### src/rtl/flame_ctrl.sv
// Flame animation sequencer: turns a bomb cell into a sprite position and steps
// the sprite index 0..4..0 on frame boundaries.
module flame_ctrl #(
    parameter int          ORIGIN_X        = 64,
    parameter int          ORIGIN_Y        = 32,
    parameter int          GRID_W          = 15,
    parameter int          GRID_H          = 13,
    parameter int          FRAMES_PER_STEP = 4,
    parameter logic [9:0]  OFFSCREEN       = 10'h3FF
) (
    input  logic       clk,
    input  logic       reset_n,
    input  logic       frame_tick,
    input  logic       explode,
    input  logic [3:0] bomb_cellX,
    input  logic [3:0] bomb_cellY,
    output logic [9:0] flame_centerX,
    output logic [9:0] flame_centerY,
    output logic [2:0] sprite_num,
    output logic       flame_active,
    output logic       flame_done
);

    localparam int          CW   = (FRAMES_PER_STEP > 1) ? $clog2(FRAMES_PER_STEP) : 1;
    localparam logic [CW-1:0] LAST = CW'(FRAMES_PER_STEP - 1);

    typedef enum logic [1:0] {IDLE, ARMED, GROW, SHRINK} state_t;

    state_t        state_q, state_d;
    logic [9:0]    pos_x_q, pos_x_d;
    logic [9:0]    pos_y_q, pos_y_d;
    logic [CW-1:0] cnt_q, cnt_d;
    logic [9:0]    cx_q, cx_d;
    logic [9:0]    cy_q, cy_d;
    logic [2:0]    spr_q, spr_d;
    logic          act_q, act_d;
    logic          done_q, done_d;

    logic          cell_valid;
    logic          step_due;

    assign cell_valid = ({1'b0, bomb_cellX} < 5'(GRID_W)) &&
                        ({1'b0, bomb_cellY} < 5'(GRID_H));
    assign step_due   = frame_tick && (cnt_q == LAST);

    always_ff @(posedge clk or negedge reset_n) begin
        if (!reset_n) begin
            state_q <= IDLE;
            pos_x_q <= '0;
            pos_y_q <= '0;
            cnt_q   <= '0;
            cx_q    <= OFFSCREEN;
            cy_q    <= OFFSCREEN;
            spr_q   <= '0;
            act_q   <= 1'b0;
            done_q  <= 1'b0;
        end else begin
            state_q <= state_d;
            pos_x_q <= pos_x_d;
            pos_y_q <= pos_y_d;
            cnt_q   <= cnt_d;
            cx_q    <= cx_d;
            cy_q    <= cy_d;
            spr_q   <= spr_d;
            act_q   <= act_d;
            done_q  <= done_d;
        end
    end

    always_comb begin
        state_d = state_q;
        pos_x_d = pos_x_q;
        pos_y_d = pos_y_q;
        cnt_d   = cnt_q;
        cx_d    = cx_q;
        cy_d    = cy_q;
        spr_d   = spr_q;
        act_d   = act_q;
        done_d  = 1'b0;

        case (state_q)
            IDLE: begin
                // A tick arriving with the request is deliberately not counted.
                if (explode && cell_valid) begin
                    state_d = ARMED;
                    pos_x_d = 10'(ORIGIN_X) + 10'({bomb_cellX, 5'b0});
                    pos_y_d = 10'(ORIGIN_Y) + 10'({bomb_cellY, 5'b0});
                end
            end
            ARMED: begin
                if (frame_tick) begin
                    state_d = GROW;
                    cx_d    = pos_x_q;
                    cy_d    = pos_y_q;
                    spr_d   = 3'd0;
                    act_d   = 1'b1;
                    cnt_d   = '0;
                end
            end
            GROW: begin
                if (step_due) begin
                    cnt_d = '0;
                    if (spr_q == 3'd4) begin
                        state_d = SHRINK;
                        spr_d   = 3'd3;
                    end else begin
                        spr_d = spr_q + 3'd1;
                    end
                end else if (frame_tick) begin
                    cnt_d = cnt_q + CW'(1);
                end
            end
            SHRINK: begin
                if (step_due) begin
                    cnt_d = '0;
                    if (spr_q == 3'd0) begin
                        state_d = IDLE;
                        cx_d    = OFFSCREEN;
                        cy_d    = OFFSCREEN;
                        act_d   = 1'b0;
                        done_d  = 1'b1;
                    end else begin
                        spr_d = spr_q - 3'd1;
                    end
                end else if (frame_tick) begin
                    cnt_d = cnt_q + CW'(1);
                end
            end
            default: state_d = IDLE;
        endcase
    end

    assign flame_centerX = cx_q;
    assign flame_centerY = cy_q;
    assign sprite_num    = spr_q;
    assign flame_active  = act_q;
    assign flame_done    = done_q;

endmodule

### config.mk
export PLATFORM = ihp-sg13g2
export DESIGN_NAME = flame_ctrl
export DESIGN_NICKNAME = d
export VERILOG_FILES = /design/src/rtl/flame_ctrl.sv
export SDC_FILE = /design/constraint.sdc
export NUM_CORES = 1
export LEC_CHECK = 0
export BUFFER_PORTS_ARGS = -buffer_cell sg13g2_buf_2
export CORE_MARGIN = 20
export CORE_UTILIZATION = 50
export DETAILED_ROUTE_END_ITERATION = 16
export PLACE_DENSITY = 0.73
export SLEW_MARGIN = 40
export SYNTH_ARGS = -nofsm -noshare
export SYNTH_HDL_FRONTEND = slang
export SYNTH_SLANG_ARGS = --single-unit
### constraint.sdc
create_clock -name clk -period 1.65 [get_ports clk]
set_input_delay 0.33 -clock clk [delete_from_list [all_inputs] [get_ports clk]]
set_output_delay 0.33 -clock clk [all_outputs]
set_load 0.03 [all_outputs]
# Yosys cells after proc, flatten, opt, wreduce, memory -nomap -nowiden

Cells that the tools add are included.

Input bits: 12
Logic and storage cells: 73
Bits in registers: 49
Output and inout port bits: 25

Mux-type cells: 30
Reduce and logical (&&, ||, !) cells: 14
Eq/ne operators: 13
Magnitude comparators: 2
$add $sub $neg: 5

Operator list:

| cell                                                                    | count |
|---|---|
| 10-bit 2-to-1 mux                                                       | 4 |
| 10-bit case mux with 2 select lines                                     | 2 |
| 2-bit 2-to-1 mux                                                        | 9 |
| 3-bit 2-to-1 mux                                                        | 5 |
| 2-bit inequality test, second input constant                            | 7 |
| 6-bit by 9-bit adder with 10-bit output, first input constant           | 1 |
| 7-bit by 9-bit adder with 10-bit output, first input constant           | 1 |
| 3-bit case mux with 3 select lines                                      | 1 |
| 4-bit less-than comparator, second input constant                       | 2 |
| 2-bit case mux with 4 select lines                                      | 1 |
| 2-bit equality test, second input constant                              | 3 |
| 1-bit 2-to-1 mux                                                        | 6 |
| 6-bit AND reduction                                                     | 1 |
| 5-bit AND reduction                                                     | 1 |
| 2-bit case mux with 2 select lines                                      | 1 |
| 4-bit AND reduction                                                     | 1 |
| 2-bit nonzero test                                                      | 2 |
| 3-bit by 1-bit adder with 3-bit output, second input constant           | 1 |
| 3-bit equality test, second input constant                              | 1 |
| 1-bit logical AND                                                       | 3 |
| 3-bit zero test                                                         | 1 |
| 3-bit by 1-bit inequality test with 1-bit output, second input constant | 1 |
| 3-bit AND reduction                                                     | 1 |
| 3-bit nonzero test                                                      | 1 |
| 7 further kinds                                                         | 7 |

# Logic depth before layout (Yosys ltp)

Gate-level depths: netlist of the first run.

Depth in word-level cells: 5
Gate-level depth with buffers: 6
Mapped depth without buffers: 4

# Worst setup path before layout of the first run

Ideal clock, no wire load.

Kind: input -> register
Start: input bomb_cellX[3]
End: register pos_x_q[8]
Buffers on the path: 1
Slack: 686 ps
Data required time: 1528 ps
Cell stages on the path: 5
Library setup time: 122 ps
Data arrival time: 843 ps
Cells stage by stage: and3_1 > nand2_1 > nand4_1 > buf_4 > mux2_1

Cells in the longest elaborated chain, start to end: 4
Elaborated cells between the ends (all ways): 5
Classes of those cells: 1 x add/sub; 1 x order compare; 3 x reduce/logical

Ends and longest elaborated chain:

| item                          | line | RTL |
|---|---|---|
| start, declared               | 15   | `input logic [3:0] bomb_cellX,` |
| 4-bit less-than comparator    | 42   | `assign cell_valid = ({1'b0, bomb_cellX} < 5'(GRID_W)) &&` |
| 1-bit logical AND             | 42   |  |
| 1-bit logical AND             | 84   | `if (explode && cell_valid) begin` |
| 2-bit AND reduction (no line) | --   |  |
| end signal, assigned          | 59   | `pos_x_q <= pos_x_d;` |
| end, declared                 | 30   | `logic [9:0] pos_x_q, pos_x_d;` |

Several ways; a longest one is shown, not always the timed one.
A chain may end at the register's enable or synchronous reset.

# Worst setup path after layout of the first run

Start: register state_q[1]
End: register pos_y_q[8]

Cells in the longest elaborated chain, start to end: 2

Ends and longest elaborated chain:

| item                          | line | RTL |
|---|---|---|
| start, declared               | 29   | `state_t state_q, state_d;` |
| start signal, assigned        | 58   | `state_q <= state_d;` |
| 2-bit zero test               | 81   | `case (state_q)` |
| 2-bit AND reduction (no line) | --   |  |
| end signal, assigned          | 60   | `pos_y_q <= pos_y_d;` |
| end, declared                 | 31   | `logic [9:0] pos_y_q, pos_y_d;` |

Every way passes these cells.

==> flow_summary.ini, run 1 <==
[run_status]
run_status = completed

[power_and_ir_drop]
powerDensity_nw_per_um2 = 747
pwr-share-seq_pct = 58.0
p_int_mw = 1.65
power_frac_comb_pct = 25.4
p_leak_nw = 135
p_clk_share_pct = 16.5
p_switching_mw = 0.628
p_total_mw = 2.27
swShare_pct = 27.6
peakVddDrop_mv = 4.88

[cts]
clk_path_buf_depth = 2
ctsHoldBuffers = 0
cts_buffers = 9
cts.sinks = 30
ctsHtreeMaxLevel = 3
cts_setup_buffers = 0
cts_resized = 0
root_buffer = buf_4
cts_tree = done
clk_pin_slew_ps = 40
clock_latency_ps = 220

[setup_path]
cp-end-kind = flip-flop
crit_top_cell = buf_1
setup.worst_path.start = state_q[1]
path_cells = buf_1 -> nor2_1 -> nand4_1 -> buf_1 -> mux2_1
critPathKind = flip-flop to flip-flop
crit_slowest_cell = buf_1
crit_fanout = 8
arrival_ps = 1220
cp_slowest_stage_delay_ps = 220
crit_path_start_kind = flip-flop
r2r-start = state_q[1]
worstPathRequired_ps = 1750

[yosys]
synth.most_common_cell = dfrbpq_1
yosysWarningCount = 1
netlist_area_um2 = 2650
synth_ff_type = dfrbpq_1
synth_top_cell_by_area = dfrbpq_1
synth.cells.most_frequent = 30 x dfrbpq_1, 19 x inv_1, 18 x o21ai_1
netlist_instances = 150
syn_area_per_cell_um2 = 17.7
synth_top_area_share_pct = 55.5
ys_seq_area_share_pct = 55.5
syn_nets = 162
ys_ff_latch = 30
synth_cell_types = 27
synthTopCellsByArea = dfrbpq_1 55%, mux2_1 6.2%, o21ai_1 6.2%, inv_1 3.9%, or2_1 3.4%

[drt]
drt-metal2-wl_mm = 2.30
wl_metal4_um = 123
highest-signal-layer = Metal4
wl_per_cell_um = 23.5
ant_nets = 0
drt-initial-drc-count = 58
vias = 1141
finalWirelength_mm = 4.59
dr_wl_metal3_mm = 2.16
viasPerCell = 5.85
first_pass_iters = 4
drc_errors = 0

[layout]
drive_above_1_share_pct = 24.6
areaGrowthSynthToFinish_pct = 14.9
diodes = 0
fill_cells = 258
finalNetCount = 207

[floorplan]
fp.coreArea_um2 = 4930
start_util_pct = 53.7
ioPinCount = 37
tap_cells = 0
rows = 18
dieArea_um2 = 12700
die-width_um = 113
die_height_um = 113

[placed_design]
dp_hpwl_mm = 3.63
gp_congestion = 0.517
port_buffers = 36

[grt]
gr-total-overflow = 0
track_usage_pct = 5.46
antenna_found_initial = 0
grt_pass1_vias = 1171
grt_first_pass_wirelength_mm = 7.24
grt_max_degree = 9

[flow_run]
maxCapViolCount = 0

[sta]
rsz0062_at_grt = no
fin_crit_ps = 1120
drv_fanout = 0
hold_viol = 0
drv_slew = 0
skew_ps = 5.21
fmax_mhz = 895
slew_headroom_pct = 90.9
worstMarginPinSlew_ps = 227
final.setup.tns_ps = 0
fin_crit_sh_pct = 67.7
setup_violations = 0

[worst_hold_path]
hp-start = pos_y_q[9]
hold_path_class = flip-flop to flip-flop
## cell type report
class                           count  area [µm²]  share of cell area (%)
Sequential cell                    30        1470                    48.3
Multi-Input combinational cell     87         916                    30.1
Timing Repair Buffer               48         414                    13.6
Clock buffer                        9         131                    4.29
Inverter                           19         103                    3.40
Clock inverter                      2        10.9                   0.358
## layout by cell type, fill, tap and decap left out, drive strengths merged
cell type	n
xnor2	2
inv	21
nand3	4
a21oi	6
nand4	4
a22oi	2
mux2	9
and2	3
a221oi	1
nand2	9
xor2	2
or2	10
nor2	3
nor3	4
nand2b	6
buf	57
o21ai	18
dfrbpq	30
nor4	1
a21o	2
and3	1
## worst paths after layout
kind	to	slack, ps	cells after the start
worst min register to register	pos_y_q[9]	280	1
worst max-delay path	pos_y_q[8]	530	5
worst max register to register	pos_y_q[8]	530	5
worst min-delay path	pos_y_q[9]	280	1
max in group asynchronous	flame_centerX[4]	1030	2
min in group asynchronous	sprite_num[1]	340	1
## state kept, by name, indices dropped and copies added, names as in the netlist
register,flops
flame_done,1
pos_y_q,5
sprite_num,3
state_q,2
cnt_q,2
flame_centerY,5
pos_x_q,5
flame_centerX,6
flame_active,1
## critical path: cells and delay by family, from the launching register on
kind,cells,cell delay [ps]
flops,1,190
mux,1,170
simple gates,2,280
buf+inv,2,360
## cells by family after synthesis
group	Yosys count	share of synthesized area (%)
and+or+nand+nor	45	15.5
buffers and inverters	33	9.93
DFF	30	55.5
AOI/OAI and AO/OA	29	10.8
muxes	9	6.16
xor gates and xnor gates	4	2.19
## power groups by stage
stage          logic (mW)  clock network [mW]  registers [mW]
3_3_place_gp        0.567                   0            1.32
3_5_place_dp        0.584                   0            1.33
4_1_cts             0.588               0.388            1.32
5_1_grt             0.632               0.419            1.33
6_report            0.579               0.376            1.32
2_1_floorplan       0.359                   0            1.35
## metal layers
metal   vias up  GRT usage [%]
Metal5        -              0
Metal3       30           9.05
Metal2      511           13.3
Metal4        0              0
Metal1      600              -
## stage by stage
| step | worst slack, ps | util [%] | cells | hold WS, ps | cell area [µm²] |
|---|---|---|---|---|---|
| global route | 444 | 61.7 | 195 | 291 | 3040 |
| CTS | 523 | 61.7 | 195 | 282 | 3040 |
| global placement | 411 | 58.9 | 184 | 270 | 2900 |
| floorplan | 686 | - | 150 | 253 | 2650 |
| detailed placement | 370 | 58.9 | 184 | 272 | 2900 |
| finish | 532 | 61.7 | 195 | 279 | 3040 |
(Power assumes the default switching activity.)
==> run 2, diff against run 1 <==
==> constraint.sdc (replaced) <==
create_clock -name clk -period 1.1 [get_ports clk]
set_input_delay 0.22 -clock clk [delete_from_list [all_inputs] [get_ports clk]]
set_output_delay 0.22 -clock clk [all_outputs]
set_load 0.03 [all_outputs]
==> flow_summary.ini, run 2 (synthesized netlist as in run 1, its figures left out) <==
[cts]
ctsHtreeMaxLevel = 3
clock_latency_ps = 220
clk_path_buf_depth = 2
cts_resized = 0
cts_setup_buffers = 0
clk_pin_slew_ps = 40
cts.sinks = 30
cts_buffers = 9
root_buffer = buf_4
ctsHoldBuffers = 0
cts_tree = done

[setup_path]
arrival_ps = 1090
crit_fanout = 8
worstPathRequired_ps = 1190
cp-end-kind = flip-flop
crit_path_start_kind = flip-flop
critPathKind = flip-flop to flip-flop

[power_and_ir_drop]
peakVddDrop_mv = 5.22
p_leak_nw = 129
power_frac_comb_pct = 26.5
pwr-share-seq_pct = 57.2
p_switching_mw = 0.929
swShare_pct = 27.2
p_int_mw = 2.49
p_total_mw = 3.42
p_clk_share_pct = 16.2
powerDensity_nw_per_um2 = 1090

[drt]
finalWirelength_mm = 4.59
drc_errors = 0
ant_nets = 0
viasPerCell = 5.38
first_pass_iters = 4
drt-initial-drc-count = 50
vias = 1102
wl_per_cell_um = 22.4

[layout]
final_common_cell = buf_2
finalNetCount = 217
areaGrowthSynthToFinish_pct = 18.4
diodes = 0
largest_reg_flops = 6
layout_common_cells = 37 x buf_2, 30 x dfrbpq_1, 21 x inv_1
fill_cells = 266
drive_above_1_share_pct = 24.4

[sta]
hold_viol = 0
fmax_mhz = 1000
drv_fanout = 0
worstMarginPinSlew_ps = 275
setup_violations = 0
slew_headroom_pct = 89.0
fin_crit_ps = 998
final.setup.worst_slack_ps = 102
rsz0062_at_grt = no
drv_slew = 0
fin_crit_sh_pct = 90.7
skew_ps = 3.28

[placed_design]
gp_congestion = 0.517
port_buffers = 36
pre_cts_ws_ps = -5.82
dp_hpwl_mm = 3.60

[floorplan]
dieArea_um2 = 12700
die-width_um = 113
ioPinCount = 37
start_util_pct = 53.7
tap_cells = 0
rows = 18
die_height_um = 113
fp.coreArea_um2 = 4930

[worst_hold_path]
hold_path_class = input pin to flip-flop

[grt]
grt_first_pass_wirelength_mm = 7.10
antenna_found_initial = 0
track_usage_pct = 5.39
gr-total-overflow = 0
grt_max_degree = 9
grt_pass1_vias = 1169

[flow_run]
maxCapViolCount = 0

[run_status]
run_status = completed
## run 2: cell count changes in the layout (fill, tap and decap cells not counted)
cell   delta
buf_1     +8
buf_8     +1
buf_2     +1
## run 2: per-stage QoR
stage | hold WS [ps] | utilization, % | instances | setup TNS [ps] | cell area [µm²]
2_1_floorplan | 253 | - | 150 | 0 | 2650
3_3_place_gp | 267 | 60.7 | 194 | 0 | 2990
3_5_place_dp | 265 | 60.7 | 194 | -5.92 | 2990
4_1_cts | 199 | 63.6 | 205 | 0 | 3140
5_1_grt | 187 | 63.6 | 205 | 0 | 3140
6_report | 209 | 63.6 | 205 | 0 | 3140
## run 2: routing by layer
layer	track usage, %	vias up	wire [µm]
Metal5	0	-	0
Metal4	0	0	39
Metal3	8.97	9	2140
Metal2	13.1	467	2410
Metal1	-	626	-
## run 2: worst max-delay path, cell delays in order (launching register included)
cell	delay [ps]
dfrbpq_1	270
nand4_1	300
nor4_1	160
nor2_1	60
a21oi_1	70
## run 2: final cells by class
class	count	area, µm²	area share, %
clock buffer	9	131	4.17
clock inverter	2	10.9	0.347
inverter	19	103	3.30
multi-input combinational	87	916	29.2
sequential	30	1470	46.9
timing repair buffer	58	504	16.1
## run 2: power by group through the flow
stage / logic [mW] / registers [mW] / clock network, mW
2_1_floorplan: 0.539 / 2.02 / 0
3_3_place_gp: 0.893 / 1.96 / 0
3_5_place_dp: 0.915 / 1.97 / 0
4_1_cts: 0.919 / 1.96 / 0.570
5_1_grt: 0.993 / 1.97 / 0.620
6_report: 0.907 / 1.95 / 0.555
## run 2: path summary, 6_finish.rpt
kind                          startpoint          endpoint  slack [ps]  depth (start not counted)
min reg2reg                   pos_y_q[9]        pos_y_q[9]         270                          1
min in group asynchronous        reset_n        pos_x_q[6]         260                          1
max                             cnt_q[1]        state_q[0]         100                          4
min                        bomb_cellX[0]        pos_x_q[5]         210                          2
max reg2reg                     cnt_q[1]        state_q[0]         100                          4
max in group asynchronous        reset_n  flame_centerY[6]         550                          2
==> run 3, diff against run 2 <==
--- a/config.mk
+++ b/config.mk
@@ -5,6 +5,7 @@
 export SDC_FILE = /design/constraint.sdc
 export NUM_CORES = 1
 export LEC_CHECK = 0
+export ABC_AREA = 1
 export BUFFER_PORTS_ARGS = -buffer_cell sg13g2_buf_2
 export CORE_MARGIN = 20
 export CORE_UTILIZATION = 50
==> flow_summary.ini, run 3 <==
[run_status]
run_status = completed

[yosys]
synth_simple_gate_area_share_pct = 33.2
ys_ff_latch = 30
synthXorXnorAreaFrac_pct = 2.09
synth_mux_area_share_pct = 0
synth_top_area_share_pct = 52.8
synthTopCellsByArea = dfrbpq_1 53%, nand2_1 17%, inv_1 5.1%, nand2_2 4.3%, nand2b_1 4.2%
synth.cells.most_frequent = 65 x nand2_1, 30 x dfrbpq_1, 26 x inv_1
netlist_area_um2 = 2780
synth_comb_area_leader = simple AND/OR/NAND/NOR gates
synth_ff_type = dfrbpq_1
netlist_instances = 196
yosysWarningCount = 1
syn_nets = 208
syn_area_per_cell_um2 = 14.2
ys_seq_area_share_pct = 52.8
synth_cell_types = 19
synth_top_cell_by_area = dfrbpq_1
synth_compound_area_share_pct = 2.94
synth.most_common_cell = nand2_1

[placed_design]
dpl_cell_area_um2 = 3150
gp_congestion = 0.502
dp_hpwl_mm = 3.51
port_buffers = 36

[setup_path]
critPathKind = flip-flop to flip-flop
worstPathRequired_ps = 1190
r2r_slack_ps = 100
cp-end-kind = flip-flop
crit_path_start_kind = flip-flop
crit_fanout = 8
arrival_ps = 1090

[sta]
fin_crit_sh_pct = 90.6
fmax_mhz = 1000
rsz0062_at_grt = no
drv_slew = 0
final.setup.tns_ps = 0
hold_viol = 0
drv_fanout = 0
fin_crit_ps = 997
setup_violations = 0
worstMarginPinSlew_ps = 258
slew_headroom_pct = 89.7
skew_ps = 4.79

[drt]
ant_nets = 0
first_pass_iters = 4
viasPerCell = 5.02
vias = 1229
drc_errors = 0
wl_per_cell_um = 17.9
finalWirelength_mm = 4.39
drt-initial-drc-count = 29

[grt]
track_usage_pct = 5.04
grt_util_metal3_pct = 8.40
grt-busiest-layer = Metal2
antenna_found_initial = 0
grtUsagemetal4_pct = 0
grt_max_degree = 9
gr-total-overflow = 0
grt_pass1_vias = 1280
grt_first_pass_wirelength_mm = 7.15
use_metal2_pct = 12.2

[cts]
clk_path_buf_depth = 2
clk_pin_slew_ps = 40
cts_buffers = 9
ctsHtreeMaxLevel = 3
cts.sinks = 30
root_buffer = buf_4
clock_latency_ps = 210
cts_tree = done

[floorplan]
start_util_pct = 52.1
tap_cells = 0
dieArea_um2 = 13100
die_height_um = 115
fp.coreArea_um2 = 5340
die-width_um = 115
rows = 19
ioPinCount = 37

[power_and_ir_drop]
peakVddDrop_mv = 9.70
powerDensity_nw_per_um2 = 1370
p_total_mw = 4.51
p_leak_nw = 145

[layout]
finalNetCount = 257
drive_above_1_share_pct = 26.1
fill_cells = 299
final_area_um2 = 3290
layout_common_cells = 64 x nand2_1, 37 x buf_2, 30 x dfrbpq_1
diodes = 0
final_common_cell = nand2_1
areaGrowthSynthToFinish_pct = 18.4
largest_reg_flops = 6
utilization_pct = 61.6

[flow_run]
maxCapViolCount = 0

[worst_hold_path]
hold_path_class = input pin to flip-flop
==> run 3: critical path, stage by stage, from the launching register on <==
cell and delay, ps:
dfrbpq_1 230, nor2_2 130, nand2_2 70, nand2_1 60, nand3_1 130, buf_2 180
nand2_2 40, nand2_1 40
==> run 3: final timing paths <==
check / start / to / depth (start not counted)
min in group asynchronous: reset_n / state_q[0] / 1
worst max-delay path: sprite_num[0] / flame_centerX[6] / 7
worst min register to register: pos_y_q[9] / pos_y_q[9] / 2
worst min-delay path: bomb_cellX[0] / pos_x_q[5] / 3
max in group asynchronous: reset_n / sprite_num[1] / 2
worst max register to register: sprite_num[0] / flame_centerX[6] / 7
==> run 3: cells by family (layout without fill, tap and decap cells) <==
kind of cell              count (synthesis)  count (layout)
AOI/OAI and AO/OA                         9               9
xor gates and xnor gates                  4               4
buffers and inverters                    39              88
DFF                                      30              30
and+or+nand+nor                         114             114
==> run 3: metal layers <==
metal	routed length (µm)	part of all wire, %
Metal2	2240	51
Metal3	2130	48
Metal4	25	0.57
Metal5	0	0
==> run 3: per-stage QoR <==
step	setup slack [ps]	hold slack [ps]	cells
after floorplan	139	254	196
after global placement	61.7	268	234
after detailed placement	19.6	278	234
after CTS	98.4	168	245
after global routing	13.1	157	245
final	103	178	245
==> run 3: cell type report <==
| type | count | area [µm²] | share of cell area (%) |
|---|---|---|---|
| Clock inverter | 2 | 10.9 | 0.331 |
| Inverter | 27 | 152 | 4.63 |
| Multi-Input combinational cell | 127 | 1070 | 32.4 |
| Timing Repair Buffer | 50 | 463 | 14.0 |
| Sequential cell | 30 | 1470 | 44.6 |
| Clock buffer | 9 | 131 | 3.97 |
==> run 3: where the power goes <==
| group | switching (mW) | internal [mW] | total [mW] |
|---|---|---|---|
| sequential | 0.200 | 2.16 | 2.36 |
| combinational | 0.973 | 0.627 | 1.60 |
| clock | 0.245 | 0.304 | 0.549 |
==> run 3: repair_timing <==
action                     in CTS  in global routing
hold buffers                    0                  0
setup buffers                   0                  0
setup endpoints to repair       0                  1
hold endpoints to repair        0                  0
resized for setup               0                  1
